[src/rtl/muldiv_seq_if.sv]
// HI/LO mul/div sequencer bus: EX-stage operands and handshake toward muldiv_seq.
interface muldiv_seq_if #(
  parameter int unsigned WIDTH = 32
) ();
  logic             start;
  logic             op_div;
  logic [WIDTH-1:0] src_a;
  logic [WIDTH-1:0] src_b;
  logic             cancel;
  logic             id_hilo_use;
  logic             busy;
  logic             stall;
  logic             hilo_we;
  logic [WIDTH-1:0] hi_o;
  logic [WIDTH-1:0] lo_o;

  // Pipeline side: drives the request, observes the result.
  modport master (
    output start, op_div, src_a, src_b, cancel, id_hilo_use,
    input  busy, stall, hilo_we, hi_o, lo_o
  );

  // Sequencer side.
  modport slave (
    input  start, op_div, src_a, src_b, cancel, id_hilo_use,
    output busy, stall, hilo_we, hi_o, lo_o
  );
endinterface

[src/rtl/muldiv_seq.sv]
// Iterative MULTU/DIVU sequencer: radix-2 shift-add multiply or restoring divide,
// one bit per cycle, finishing with a single-cycle HI/LO write strobe.
module muldiv_seq #(
  parameter int unsigned WIDTH = 32
) (
  input  logic         clk,
  input  logic         rst_n,
  muldiv_seq_if.slave  bus
);

  localparam int unsigned CntW = (WIDTH > 1) ? $clog2(WIDTH) : 1;

  typedef enum logic [1:0] {StIdle, StCalc, StDone} state_e;

  state_e             state_q;
  logic [CntW-1:0]    cnt_q;
  logic               op_div_q;
  logic [WIDTH-1:0]   b_q;
  // Shared datapath: MUL uses it as the product accumulator, DIV as {rem, quo}.
  logic [2*WIDTH:0]   acc_q;
  logic               hilo_we_q;
  logic [WIDTH-1:0]   hi_q;
  logic [WIDTH-1:0]   lo_q;

  logic [WIDTH:0]     mul_sum;
  logic [2*WIDTH:0]   mul_next;
  logic [WIDTH:0]     div_shift;
  logic               div_ge;
  logic [2*WIDTH:0]   div_next;
  logic [2*WIDTH:0]   step_next;

  // One iteration of the selected algorithm, applied to the current datapath.
  always_comb begin
    mul_sum   = acc_q[2*WIDTH:WIDTH] + {1'b0, b_q};
    mul_next  = acc_q[0] ? {1'b0, mul_sum, acc_q[WIDTH-1:1]} : {1'b0, acc_q[2*WIDTH:1]};
    // Shift {rem, quo} left by one; the rem MSB is always 0 before the shift.
    div_shift = {acc_q[2*WIDTH-1:WIDTH], acc_q[WIDTH-1]};
    div_ge    = (div_shift >= {1'b0, b_q});
    div_next  = {(div_ge ? (div_shift - {1'b0, b_q}) : div_shift), acc_q[WIDTH-2:0], div_ge};
    step_next = op_div_q ? div_next : mul_next;
  end

  // Sequencer FSM with registered strobe and result registers.
  always_ff @(posedge clk or negedge rst_n) begin
    if (!rst_n) begin
      state_q   <= StIdle;
      cnt_q     <= '0;
      op_div_q  <= 1'b0;
      b_q       <= '0;
      acc_q     <= '0;
      hilo_we_q <= 1'b0;
      hi_q      <= '0;
      lo_q      <= '0;
    end else begin
      hilo_we_q <= 1'b0;
      if (bus.cancel) begin
        // A strobe already showing in DONE is not retracted: it is this cycle's output.
        state_q <= StIdle;
        cnt_q   <= '0;
      end else begin
        unique case (state_q)
          StIdle: begin
            if (bus.start) begin
              op_div_q <= bus.op_div;
              b_q      <= bus.src_b;
              acc_q    <= {{(WIDTH+1){1'b0}}, bus.src_a};
              cnt_q    <= '0;
              if (bus.op_div && (bus.src_b == '0)) begin
                state_q   <= StDone;
                hilo_we_q <= 1'b1;
                hi_q      <= bus.src_a;
                lo_q      <= '1;
              end else begin
                state_q <= StCalc;
              end
            end
          end
          StCalc: begin
            acc_q <= step_next;
            cnt_q <= cnt_q + 1'b1;
            if (cnt_q == CntW'(WIDTH - 1)) begin
              state_q   <= StDone;
              cnt_q     <= '0;
              hilo_we_q <= 1'b1;
              // Same slices serve both: product hi/lo or remainder/quotient.
              hi_q      <= step_next[2*WIDTH-1:WIDTH];
              lo_q      <= step_next[WIDTH-1:0];
            end
          end
          StDone: begin
            state_q <= StIdle;
          end
          default: begin
            state_q <= StIdle;
          end
        endcase
      end
    end
  end

  assign bus.busy    = (state_q != StIdle);
  // Combinational so an MFHI/MFLO directly behind the starting op is held too.
  assign bus.stall   = bus.id_hilo_use & ((state_q != StIdle) | bus.start);
  assign bus.hilo_we = hilo_we_q;
  assign bus.hi_o    = hi_q;
  assign bus.lo_o    = lo_q;

endmodule
[src/flat_wrapper.sv]
// flat-port wrapper written by rule: the top's interface ports become plain ports
module muldiv_seq_flat 
#(
  parameter int unsigned WIDTH = 32
)
  (clk, rst_n, bus_start, bus_op_div, bus_src_a, bus_src_b, bus_cancel, bus_id_hilo_use, bus_busy, bus_stall, bus_hilo_we, bus_hi_o, bus_lo_o);
  muldiv_seq_if #(.WIDTH(WIDTH)) bus_i ();
  input  logic clk;
  input  logic rst_n;
  input wire logic [$bits(bus_i.start)-1:0] bus_start;
  input wire logic [$bits(bus_i.op_div)-1:0] bus_op_div;
  input wire logic [$bits(bus_i.src_a)-1:0] bus_src_a;
  input wire logic [$bits(bus_i.src_b)-1:0] bus_src_b;
  input wire logic [$bits(bus_i.cancel)-1:0] bus_cancel;
  input wire logic [$bits(bus_i.id_hilo_use)-1:0] bus_id_hilo_use;
  output wire logic [$bits(bus_i.busy)-1:0] bus_busy;
  output wire logic [$bits(bus_i.stall)-1:0] bus_stall;
  output wire logic [$bits(bus_i.hilo_we)-1:0] bus_hilo_we;
  output wire logic [$bits(bus_i.hi_o)-1:0] bus_hi_o;
  output wire logic [$bits(bus_i.lo_o)-1:0] bus_lo_o;
  assign bus_i.start = bus_start;
  assign bus_i.op_div = bus_op_div;
  assign bus_i.src_a = bus_src_a;
  assign bus_i.src_b = bus_src_b;
  assign bus_i.cancel = bus_cancel;
  assign bus_i.id_hilo_use = bus_id_hilo_use;
  assign bus_busy = bus_i.busy;
  assign bus_stall = bus_i.stall;
  assign bus_hilo_we = bus_i.hilo_we;
  assign bus_hi_o = bus_i.hi_o;
  assign bus_lo_o = bus_i.lo_o;
  muldiv_seq #(.WIDTH(WIDTH)) u_core (.clk(clk), .rst_n(rst_n), .bus(bus_i));
endmodule
[config.mk]
export PLATFORM = ihp-sg13g2
export DESIGN_NAME = muldiv_seq_flat
export DESIGN_NICKNAME = d
export VERILOG_FILES = /design/src/rtl/muldiv_seq_if.sv /design/src/rtl/muldiv_seq.sv /design/src/flat_wrapper.sv
export SDC_FILE = /design/constraint.sdc
export NUM_CORES = 1
export LEC_CHECK = 0
export ABC_CLOCK_PERIOD_IN_PS = 2150
export BUFFER_PORTS_ARGS = -buffer_cell sg13g2_buf_1
export CORE_MARGIN = 20
export CORE_UTILIZATION = 25
export DETAILED_ROUTE_END_ITERATION = 12
export PLACE_DENSITY = 0.37
export SLEW_MARGIN = 20
export SYNTH_ARGS = -nofsm -noshare
export SYNTH_HDL_FRONTEND = slang
export SYNTH_SLANG_ARGS = --single-unit
[constraint.sdc]
create_clock -name clk -period 2.15 [get_ports clk]
set_input_delay 0.43 -clock clk [delete_from_list [all_inputs] [get_ports clk]]
set_output_delay 0.43 -clock clk [all_outputs]
set_load 0.02 [all_outputs]
==> results.md, run 1 <==
- Outcome: finished with violations
- Failing checks: max-fanout violations, negative setup slack
- Worst-Margin Slew: between 0.4 and 0.5 ns
- RSZ-0062 raised after global routing: true
- Maximum vdd drop: ~0.024 V
- R2r setup slk: -0.13 ns
- Hold worst-path end: u_core.acc_q[62]
- Final hold vios: 0
- Worst setup margin: -0.130 ns
- Antenna cells: 0
- Post-synthesis sequential element count: 170
- Ys Warns: 1
- Sequential-to-total area share from yosys stat: 0.374
- GR Overflow Total: 0
- Die ar.: 0.115 sq mm
- Hold depth: 2
- WL/cell: ~32 um
- Fin Setup TNS: -4.06 ns
- Routed Antenna Nets: 0
- Static Leakage: about 3800 nW
- CP peak stage delay: roughly 0.2 ns
- Distinct cells, synth: 38
- Syn-to-layout area delta: 31.3%
- Die H: roughly 340 um
- Worst-path clk slew: approximately 0.020 ns
- Worst-case clock skew: around 0.015 ns
- FF-to-FF Start: u_core.acc_q[48]
- Post-Syn Area per Cell: approximately 14 sq um
- Drt total wl: between 60 and 70 mm
- IO Count: 137
- Residual DRC: 0
- Worst-case clock buffer depth: 3
- # port buffers: between 100 and 150
- R2R depth: 19
- Worst reg2reg endpoint: u_core.bus.hi_o[16]
- CP delay by family, top: compound AO/OA/AOI/OAI gates
- Mapped Cells: 1,566
- Tcrit/Tclk final: 1.06
- Worst Hold Class: register to register
- Cells after DPL: ~2,000
- Iter 0 DRT Violations: a little under 500
- Max-fanout violation count: 1
- Hold path startpoint: u_core.acc_q[62]
- CTS sink cnt: 170
- Largest net degree at the start of global routing: 17
- Commonest non-fill, non-tap cell in the layout: buf_1
- Max-slew violations: 0
- Well Taps: 0
- Ratio of cells with drive above 1 in the final layout: 0.124
- CTS Hold Buffers Added: 0
- Setup violations, final: 63
- Most frequent cells in the layout: buf_1 (554), nand2_1 (157), dfrbpq_1 (144)
- Worst Setup Path Type: register to register
- Post-Syn Area: approximately 0.022 sq mm
- Pre-antenna DRT Iters: 4
- Req. time, crit path: 2.33 ns
- Global Route Usage Sum: 0.0775
- Vias in the first global route: 13,427
- Mapped Nets: between 1,500 and 2,000
- Fillers: about 6,000
- Maximum clock rate: 0.439 GHz
- Antenna violations before repair: 0
- Endpoint type of the worst setup path: register
- Core area: 0.0879 sq mm
- TritonCTS clock tree: done
- Startpoint types: register
- Cts bufs inserted: 49
- Via count: 12,832
- Crit-path cells: buf_1 -> nand2b_1 -> nand4_1 -> buf_1 -> nand2b_1 -> o21ai_1 -> buf_2 -> nor2b_2 -> a21o_1 -> a22oi_1 -> buf_2 -> buf_2 -> nor2_2 -> buf_8 -> a221oi_1 -> xor2_1 -> o21ai_1 -> buf_2 -> a22oi_1
- Die Width: between 300 and 400 um
- Rel. slew slack: 0.833
- Minimum clock period: ~2.3 ns
- Initial Util: 0.253
- CTS H-tree lvls: 5
- Worst path slowest cell: dfrbpq_2
- Critical path buffer and inverter count: 7
- Root buffer cell: buf_16
- Via density: 5.93
- CP Data Arrival Time: 2.46 ns
- Cell mode on critical path: buf_2
- Global-route wire length before repair: between 100 and 150 mm
- Maxcap violations: 0
- Detailed Place HPWL: 56.4 mm
- Final std cells w/o fill: about 2,200
- Pwr/cell area: ~530 mW/mm^2
- Clock latency on the worst-skew pair: ~0.31 ns
- Standard-cell row count: 78
- Layout net count: 2,227
- GP Congestion: approximately 0.52
- Worst Path Max Fanout: 8
[where the power goes]
group	switching (mW)	total (mW)	internal, mW
clock	1.36	4.68	3.32
sequential	0.461	5.78	5.31
combinational	2.82	5.07	2.25
total	4.64	15.5	10.9
[state kept, by name, indices dropped and copies added, names as in the netlist]
signal              cells
u_core.acc_q           65
u_core.b_q             32
u_core.bus.hi_o        32
u_core.bus.lo_o        32
u_core.cnt_q            5
u_core.state_q          2
u_core.bus.hilo_we      1
u_core.op_div_q         1
[cells by family after synthesis]
| kind of cell | after synthesis | share of synthesized area |
|---|---|---|
| flops | 170 | 0.374 |
| simple gates | 559 | 0.222 |
| compound gates | 434 | 0.200 |
| xor+xnor | 97 | 0.0632 |
| mux | 57 | 0.0464 |
| buf+inv | 249 | 0.0943 |
[synth_stat cells]
library cell,number,share of area
nor2b_2,2,0.0011
a221oi_1,43,0.028
dfrbpq_1,170,0.37
xnor2_1,64,0.042
or2_1,14,0.0057
nor3_2,3,0.0022
a21oi_1,134,0.055
nor2b_1,24,0.0098
nand2_1,159,0.052
a21o_1,33,0.019
buf_1,94,0.031
buf_4,14,0.0091
nand3_1,36,0.015
xor2_1,33,0.022
nor4_1,20,0.0098
and3_1,14,0.0080
nand4_1,13,0.0064
dlygate4sd2_1,3,0.0020
buf_8,9,0.0095
buf_16,4,0.0081
or4_1,7,0.0046
or2_2,1,0.00049
a22oi_1,78,0.038
mux2_1,57,0.046
nor3_1,24,0.0098
nor4_2,6,0.0059
nand2b_1,37,0.015
and4_1,7,0.0046
inv_1,98,0.024
a21oi_2,5,0.0033
and2_1,46,0.019
nand2b_2,1,0.00065
nand2_2,4,0.0020
nor2_1,120,0.039
or3_1,7,0.0040
o21ai_1,141,0.057
buf_2,27,0.011
nand3b_1,14,0.0080
[layer usage]
| metal | wire [um] | GRT usage | vias up |
|---|---|---|---|
| Metal4 | 1100 | 0.00103 | 4 |
| Metal5 | 33 | 0 | - |
| Metal3 | 35000 | 0.144 | 167 |
| Metal1 | - | - | 6722 |
| Metal2 | 32400 | 0.167 | 5939 |
[what timing repair did]
action	in CTS	in global routing
setup buffers	54	30
hold endpoints to repair	0	0
setup endpoints to repair	66	94
pin swaps	110	61
gates resized for setup	81	45
[worst reg2reg max path: stages, from the launching register on]
cell and delay (ns):
dfrbpq_2 0.20, buf_1 0.07, nand2b_1 0.05, nand4_1 0.18
buf_1 0.11, nand2b_1 0.08, o21ai_1 0.09, buf_2 0.12
nor2b_2 0.05, a21o_1 0.13, a22oi_1 0.13, buf_2 0.12
buf_2 0.08, nor2_2 0.05, buf_8 0.09, a221oi_1 0.16
xor2_1 0.11, o21ai_1 0.16, buf_2 0.12, a22oi_1 0.05
[area by class of cell]
cell class	count	area, sq um	area share
repair buffers	691	6030	0.206
clock buffers	49	2220	0.0760
flip-flops and latches	170	8380	0.286
multi-input cells	1147	12000	0.411
clock inverters	10	54.4	0.00186
inverters	98	535	0.0183
[how the worst max path moves through the flow]
stage	startpoint	to	slack (ns)	cells past startpoint
final	u_core.acc_q[48]	u_core.bus.hi_o[16]	-0.13	19
after global routing	u_core.acc_q[31]	u_core.bus.hi_o[14]	-0.31	15
after CTS	u_core.acc_q[45]	u_core.bus.hi_o[14]	-0.13	15
after detailed placement	bus_src_b[0]	u_core.bus.hi_o[22]	-0.39	14
after global placement	bus_src_b[0]	u_core.bus.hi_o[22]	-0.39	14
after floorplan	u_core.acc_q[32]	u_core.acc_q[57]	0.03	16
[per-stage QoR]
step	total power, mW	hold WS, ns	area (sq um)	util	setup WS (ns)
final	15.5	0.280	29200	0.333	-0.130
after global routing	16.4	0.272	29200	0.333	-0.311
after CTS	15.5	0.281	28800	0.327	-0.132
after detailed placement	10.5	0.279	25600	0.292	-0.394
after global placement	10.5	0.273	25600	0.292	-0.387
after floorplan	8.59	0.271	22300	-	0.0260
Power figures use the tool's default switching activity.
==> run 2: changes to the inputs <==
--- a/config.mk
+++ b/config.mk
@@ -5,11 +5,12 @@
 export SDC_FILE = /design/constraint.sdc
 export NUM_CORES = 1
 export LEC_CHECK = 0
-export ABC_CLOCK_PERIOD_IN_PS = 2150
+export ABC_CLOCK_PERIOD_IN_PS = 2000
 export BUFFER_PORTS_ARGS = -buffer_cell sg13g2_buf_1
 export CORE_MARGIN = 20
 export CORE_UTILIZATION = 25
 export DETAILED_ROUTE_END_ITERATION = 12
+export HOLD_SLACK_MARGIN = 0.02
 export PLACE_DENSITY = 0.37
 export SLEW_MARGIN = 20
 export SYNTH_ARGS = -nofsm -noshare
==> constraint.sdc (replaced) <==
create_clock -name clk -period 2 [get_ports clk]
set_input_delay 0.4 -clock clk [delete_from_list [all_inputs] [get_ports clk]]
set_output_delay 0.4 -clock clk [all_outputs]
set_load 0.02 [all_outputs]
==> run 2 against run 1 <==
  * The run still ends with max-fanout violations, negative setup slack unresolved
  * Via count grew 0.57%
  * Final cell count grew 1.5%
  * Maximum frequency shrank 5.6%
  * Wire length grew 1.1%
  * Largest power group unchanged
  * Hold slack gained 0.011 ns
  * Highest routed layer is now Metal4
  * Count of clock-buffer cells in the layout grew 1
  * Critical path depth is the same
  * Largest cell class unchanged
  * Worst setup slack lost 0.28 ns
  * Clock power grew 6.8%
==> results.md, run 2 (synthesis results as in run 1) <==
- Global Route Usage Sum: 0.0780 (was 0.0775)
- Maxcap violations: 0 (unchanged)
- Largest net degree at the start of global routing: 17 (unchanged)
- Metal3 wire len: 35.7 mm (was 35.0 mm)
- GR Overflow Total: 0 (unchanged)
- Outcome: finished with violations (unchanged)
- Fillers: 5,971 (was 6,009)
- Rel. slew slack: 0.785 (was 0.833)
- Max-slew violations: 0 (unchanged)
- Min Hold Slack: 0.291 ns (was 0.280 ns)
- Drt total wl: 69.3 mm (was 68.6 mm)
- Worst-Margin Slew: 0.538 ns (was 0.419 ns)
- Root buffer cell: buf_16 (unchanged)
- CTS Hold Buffers Added: 0 (unchanged)
- Pre-antenna DRT Iters: 4 (unchanged)
- Maximum vdd drop: 0.0396 V (was 0.0239 V)
- CTS H-tree lvls: 5 (unchanged)
- Endpoint type of the worst setup path: register (unchanged)
- Cts bufs inserted: 49 (unchanged)
- Static Leakage: 3800 nW (about the same)
- RSZ-0062 raised after global routing: true (unchanged)
- Pwr/cell area: 567 mW/mm^2 (was 531 mW/mm^2)
- Final hold vios: 0 (unchanged)
- Die H: 339 um (unchanged)
- Most frequent cells in the layout: buf_1 (577), nand2_1 (157), dfrbpq_1 (153) (was buf_1 (554), nand2_1 (157), dfrbpq_1 (144))
- Clock latency on the worst-skew pair: 0.32 ns (was 0.31 ns)
- Hold path startpoint: u_core.acc_q[3] (was u_core.acc_q[62])
- Req. time, crit path: 2.17 ns (was 2.33 ns)
- Critical path buffer and inverter count: 7 (unchanged)
- Residual DRC: 0 (unchanged)
- Worst-case clock buffer depth: 3 (unchanged)
- Worst-case clock skew: 0.0291 ns (was 0.0153 ns)
- Well Taps: 0 (unchanged)
- FF-to-FF Start: u_core.acc_q[48] (unchanged)
- Tcrit/Tclk final: 1.21 (was 1.06)
- Worst path slowest cell: dfrbpq_1 (was dfrbpq_2)
- CTS sink cnt: 170 (unchanged)
- Routed Antenna Nets: 0 (unchanged)
- Max-fanout violation count: 1 (unchanged)
- Crit-path cells: buf_1 -> nand2b_1 -> nand4_1 -> buf_2 -> nor4_2 -> nand3_1 -> a21o_2 -> a21oi_2 -> or4_1 -> nand3_1 -> buf_8 -> buf_16 -> buf_1 -> buf_8 -> buf_8 -> a221oi_1 -> xor2_1 -> nor2_2 -> o21ai_1 (was buf_1 -> nand2b_1 -> nand4_1 -> buf_1 -> nand2b_1 -> o21ai_1 -> buf_2 -> nor2b_2 -> a21o_1 -> a22oi_1 -> buf_2 -> buf_2 -> nor2_2 -> buf_8 -> a221oi_1 -> xor2_1 -> o21ai_1 -> buf_2 -> a22oi_1)
- Worst Path Max Fanout: 6 (was 8)
- Critical Path Start: u_core.acc_q[48] (unchanged)
- Cell mode on critical path: buf_8 (was buf_2)
- IO Count: 137 (unchanged)
- Layout net count: 2,259 (was 2,227)
- Antenna cells: 0 (unchanged)
- Via density: 5.87 (was 5.93)
- Setup violations, final: 67 (was 63)
- Worst setup margin: -0.415 ns (was -0.130 ns)
- Iter 0 DRT Violations: 540 (was 489)
- CP peak stage delay: 0.19 ns (was 0.20 ns)
- Combinational share of power: 0.330 (was 0.327)
- Number of flip-flops in the largest register: 65 (unchanged)
- Ratio of cells with drive above 1 in the final layout: 0.124 (about the same)
- CP delay by family, top: simple AND/OR/NAND/NOR gates (was compound AO/OA/AOI/OAI gates)
- P_sw: 5.01 mW (was 4.64 mW)
- Metal4 WL post-DR: 832 um (was 1.10 mm)
- Syn-to-layout area delta: 32.6% (was 31.3%)
- Worst-path clk slew: 0.02 ns (about the same)
- Clock power frac: 0.298 (was 0.301)
- Commonest non-fill, non-tap cell in the layout: buf_1 (unchanged)
- Core area: 0.0879 sq mm (unchanged)
- TritonCTS clock tree: done (unchanged)
- Die Width: 339 um (unchanged)
- Metal2 WL: 32.8 mm (was 32.4 mm)
- Via count: 12,905 (was 12,832)
- CP Data Arrival Time: 2.58 ns (was 2.46 ns)
- Standard-cell row count: 78 (unchanged)
- Worst Setup Path Type: register to register (unchanged)
- Seq pwr share: 0.372 (about the same)
- WL/cell: 31.5 um (was 31.7 um)
- Worst Hold Class: register to register (unchanged)
- Detailed Place HPWL: 57.6 mm (was 56.4 mm)
- Antenna violations before repair: 0 (unchanged)
- Global-route wire length before repair: 101 mm (was 100 mm)
- Int Power: 11.7 mW (was 10.9 mW)
- Maximum clock rate: 0.414 GHz (was 0.439 GHz)
- Die ar.: 0.115 sq mm (unchanged)
- Initial Util: 0.253 (unchanged)
- Minimum clock period: 2.41 ns (was 2.28 ns)
- # port buffers: 136 (unchanged)
- Reg with most FFs: u_core.acc_q (unchanged)
- Sw frac: 0.299 (about the same)
- GP Congestion: 0.515 (about the same)
- Startpoint types: register (unchanged)
- Failing checks: max-fanout violations, negative setup slack (unchanged)
- Vias in the first global route: 13,584 (was 13,427)
- Power Total: 16.7 mW (was 15.5 mW)
==> run 2: area by class of cell <==
| type | count | area (sq um) | share of cell area |
|---|---|---|---|
| Sequential cell | 170 | 8360 | 0.283 |
| Timing Repair Buffer | 723 | 6290 | 0.213 |
| Clock buffer | 50 | 2230 | 0.0755 |
| Clock inverter | 10 | 54.4 | 0.00184 |
| Multi-Input combinational cell | 1147 | 12100 | 0.408 |
| Inverter | 98 | 539 | 0.0182 |
==> run 2: per-stage QoR <==
stage	utilization	TNS, ns	cell area [sq um]	setup WS (ns)	cells
4_1_cts	0.329	-15.12	28900	-0.302	2168
6_report	0.336	-20.66	29500	-0.415	2198
3_5_place_dp	0.296	-41.01	26100	-0.533	2069
2_1_floorplan	-	-2.36	22300	-0.0959	1566
3_3_place_gp	0.296	-39.94	26100	-0.537	2069
5_1_grt	0.336	-29.17	29500	-0.547	2198
==> run 2: final timing paths <==
check                                          end  slack (ns)  cells after the start
worst min-delay path               u_core.acc_q[3]        0.29                      2
min in group asynchronous            u_core.b_q[2]        0.77                      1
worst min register to register     u_core.acc_q[3]        0.29                      2
max in group asynchronous       u_core.bus.hi_o[2]        0.90                      3
worst max register to register    u_core.acc_q[51]       -0.41                     19
worst max-delay path              u_core.acc_q[51]       -0.41                     19
==> run 2: what timing repair did <==
item	in CTS	in global routing
pin swaps	91	87
endpoints found under the setup margin	99	99
resized for setup	56	50
setup buffers	43	33
==> run 2: power by group through the flow <==
stage / combinational, mW / sequential [mW] / clock, mW
after floorplan: 3.07 / 6.18 / 0
after CTS: 5.30 / 6.25 / 5.06
final: 5.53 / 6.22 / 5.00
after global routing: 6.12 / 6.33 / 5.24
after global placement: 5.11 / 6.26 / 0
after detailed placement: 5.11 / 6.26 / 0
==> run 2: worst register-to-register path, delay by kind of cell (launching register included) <==
kind | cells | stage delay [ns]
and+or+nand+nor | 7 | 0.75
xor gates and xnor gates | 1 | 0.17
DFF | 1 | 0.19
AOI/OAI and AO/OA | 4 | 0.56
buffers and inverters | 7 | 0.61
==> run 2: layer usage <==
metal | vias to the layer above | global-route usage | part of all wire
Metal5 | - | 0 | 0
Metal4 | 0 | 0 | 0.012
Metal3 | 123 | 0.146 | 0.51
Metal2 | 5985 | 0.168 | 0.47
Metal1 | 6797 | - | -
==> run 3: changes to the inputs <==
--- a/config.mk
+++ b/config.mk
@@ -8,11 +8,10 @@
 export ABC_CLOCK_PERIOD_IN_PS = 2000
 export BUFFER_PORTS_ARGS = -buffer_cell sg13g2_buf_1
 export CORE_MARGIN = 20
-export CORE_UTILIZATION = 25
+export CORE_UTILIZATION = 55
 export DETAILED_ROUTE_END_ITERATION = 12
 export HOLD_SLACK_MARGIN = 0.02
-export PLACE_DENSITY = 0.37
-export SLEW_MARGIN = 20
+export PLACE_DENSITY = 0.75
 export SYNTH_ARGS = -nofsm -noshare
 export SYNTH_HDL_FRONTEND = slang
 export SYNTH_SLANG_ARGS = --single-unit
==> run 3 against run 2 <==
  * Wire length is 15% lower
  * The flow still finishes with violations (max-fanout violations, negative setup slack)
  * Highest routed layer is now Metal5
  * Largest cell class unchanged
  * Global-route usage up 5.0 points
  * Clock skew fell by 0.0099 ns
==> results.md, run 3 (synthesis results as in run 1) <==
- Via count: 13,529 (was 12,905)
- IO Count: 137 (unchanged)
- Commonest non-fill, non-tap cell in the layout: buf_1 (unchanged)
- CP peak stage delay: 0.23 ns (was 0.19 ns)
- Maximum clock rate: 0.437 GHz (was 0.414 GHz)
- Worst-case clock skew: 0.0192 ns (was 0.0291 ns)
- WL/cell: 27.7 um (was 31.5 um)
- # port buffers: 136 (unchanged)
- Antenna cells: 0 (unchanged)
- Fillers: 1,905 (was 5,971)
- Power Total: 15.0 mW (was 16.7 mW)
- Tcrit/Tclk final: 1.14 (was 1.21)
- Most frequent cells in the layout: buf_1 (549), dfrbpq_1 (159), nand2_1 (153) (was buf_1 (577), nand2_1 (157), dfrbpq_1 (153))
- Final std cells w/o fill: 2,117 (was 2,198)
- Worst-path clk slew: 0.03 ns (was 0.02 ns)
- Syn-to-layout area delta: 24.7% (was 32.6%)
- Util after Layout: 0.704 (was 0.336)
- Largest net degree at the start of global routing: 17 (unchanged)
- CP Data Arrival Time: 2.54 ns (was 2.58 ns)
- CTS H-tree lvls: 5 (unchanged)
- Well Taps: 0 (unchanged)
- Clock latency on the worst-skew pair: 0.38 ns (was 0.32 ns)
- Placed Area: 0.0254 sq mm (was 0.0261 sq mm)
- Startpoint types: register (unchanged)
- Die H: 241 um (was 339 um)
- Pwr/cell area: 540 mW/mm^2 (was 567 mW/mm^2)
- Drt total wl: 58.7 mm (was 69.3 mm)
- Crit-path cells: nor2b_2 -> o21ai_1 -> nand3_1 -> o21ai_1 -> buf_2 -> a21o_2 -> a21oi_2 -> or4_1 -> nand3_1 -> buf_4 -> buf_1 -> buf_8 -> a221oi_1 -> xor2_1 -> a22oi_1 -> buf_4 -> a22oi_1 (was buf_1 -> nand2b_1 -> nand4_1 -> buf_2 -> nor4_2 -> nand3_1 -> a21o_2 -> a21oi_2 -> or4_1 -> nand3_1 -> buf_8 -> buf_16 -> buf_1 -> buf_8 -> buf_8 -> a221oi_1 -> xor2_1 -> nor2_2 -> o21ai_1)
- Worst setup margin: -0.290 ns (was -0.415 ns)
- Static Leakage: 912 nW (was 3800 nW)
- Cells after DPL: 2,005 (was 2,069)
- Routed Antenna Nets: 0 (unchanged)
- Number of flip-flops in the largest register: 65 (unchanged)
- Worst-Margin Slew: 0.390 ns (was 0.538 ns)
- Maxcap violations: 0 (unchanged)
- Worst Hold Class: input pin to register (was register to register)
- Setup violations, final: 66 (was 67)
- Final hold vios: 0 (unchanged)
- Min Hold Slack: 0.216 ns (was 0.291 ns)
- Endpoint type of the worst setup path: register (unchanged)
- GR Overflow Total: 0 (unchanged)
- Residual DRC: 0 (unchanged)
- Worst Setup Path Type: register to register (unchanged)
- Global-route wire length before repair: 88.1 mm (was 101 mm)
- Max-slew violations: 0 (unchanged)
- TritonCTS clock tree: done (unchanged)
- Post-Layout Inst Area: 0.0278 sq mm (was 0.0295 sq mm)
- Initial Util: 0.565 (was 0.253)
- Root buffer cell: buf_8 (was buf_16)
- Maximum vdd drop: 0.0178 V (was 0.0396 V)
- Critical path buffer and inverter count: 5 (was 7)
- Outcome: finished with violations (unchanged)
- Core area: 0.0394 sq mm (was 0.0879 sq mm)
- CTS sink cnt: 170 (unchanged)
- Ratio of cells with drive above 1 in the final layout: 0.103 (was 0.124)
- Global Route Usage Sum: 0.128 (was 0.0780)
- Iter 0 DRT Violations: 1,115 (was 540)
- RSZ-0062 raised after global routing: true (unchanged)
- Via density: 6.39 (was 5.87)
- Worst-case clock buffer depth: 3 (unchanged)
- Req. time, crit path: 2.26 ns (was 2.17 ns)
- Standard-cell row count: 52 (was 78)
- Die ar.: 0.0582 sq mm (was 0.115 sq mm)
- Cts bufs inserted: 49 (unchanged)
- Max-fanout violation count: 1 (unchanged)
- Antenna violations before repair: 0 (unchanged)
- CP delay by family, top: compound AO/OA/AOI/OAI gates (was simple AND/OR/NAND/NOR gates)
- Die Width: 241 um (was 339 um)
- Rel. slew slack: 0.845 (was 0.785)
- Dpl ws: -0.412 ns (was -0.533 ns)
- Reg with most FFs: u_core.acc_q (unchanged)
- Minimum clock period: 2.29 ns (was 2.41 ns)
- Detailed Place HPWL: 45.8 mm (was 57.6 mm)
- GP Congestion: 0.537 (was 0.515)
- Fin Setup TNS: -13.76 ns (was -20.66 ns)
- Layout net count: 2,178 (was 2,259)
- Failing checks: max-fanout violations, negative setup slack (unchanged)
- Worst path slowest cell: or4_1 (was dfrbpq_1)
- Worst Path Max Fanout: 8 (was 6)
- Pre-antenna DRT Iters: 5 (was 4)
- Vias in the first global route: 12,917 (was 13,584)
==> run 3: cell types whose count changed in the layout (fill, tap and decap cells not counted), sizes merged <==
cell / previous run / this run
buf: 773 / 692
==> run 3: power breakdown <==
| group | total [mW] | internal (mW) | switching, mW |
|---|---|---|---|
| combinational | 5.18 | 2.18 | 3.00 |
| sequential | 6.19 | 5.69 | 0.499 |
| clock | 3.62 | 2.39 | 1.22 |
| total | 15.0 | 10.3 | 4.72 |
==> run 3: layout make-up <==
type | count | area [sq um] | area share
Multi-Input combinational cell | 1147 | 12100 | 0.435
Sequential cell | 170 | 8350 | 0.301
Timing Repair Buffer | 642 | 5250 | 0.189
Clock buffer | 50 | 1510 | 0.0544
Inverter | 98 | 533 | 0.0192
Clock inverter | 10 | 54.4 | 0.00196
==> run 3: repair_timing <==
item                                    4_1_cts  5_1_grt
hold buffers                                  0        0
endpoints found under the setup margin       66       87
resized for setup                            35       46
pin swaps                                    65       81
setup buffers                                31       26
cloned                                        0        0
==> run 3: routing by layer <==
layer,track usage,vias to the layer above,wire length [um]
Metal5,0,-,45
Metal4,0.00404,8,3870
Metal3,0.217,668,27500
Metal2,0.301,6226,27200
Metal1,-,6627,-
==> run 3: path summary, 6_finish.rpt <==
path	from	slack [ns]	endpoint	depth (start not counted)
setup reg to reg	u_core.acc_q[34]	-0.29	u_core.bus.hi_o[8]	17
min in group asynchronous	rst_n	0.42	u_core.acc_q[59]	3
setup / recovery	u_core.acc_q[34]	-0.29	u_core.bus.hi_o[8]	17
hold / removal	bus_op_div	0.22	u_core.op_div_q	3
max in group asynchronous	rst_n	1.07	u_core.b_q[9]	4
hold reg to reg	u_core.bus.hi_o[5]	0.29	u_core.bus.hi_o[5]	2
==> run 3: worst reg2reg max path, stage delays in order (launching register included) <==
cell and delay [ns]:
dfrbpq_2 0.21, nor2b_2 0.10, o21ai_1 0.11, nand3_1 0.18, o21ai_1 0.13, buf_2 0.10
a21o_2 0.14, a21oi_2 0.09, or4_1 0.23, nand3_1 0.06, buf_4 0.11, buf_1 0.09
buf_8 0.09, a221oi_1 0.09, xor2_1 0.13, a22oi_1 0.15, buf_4 0.14, a22oi_1 0.05
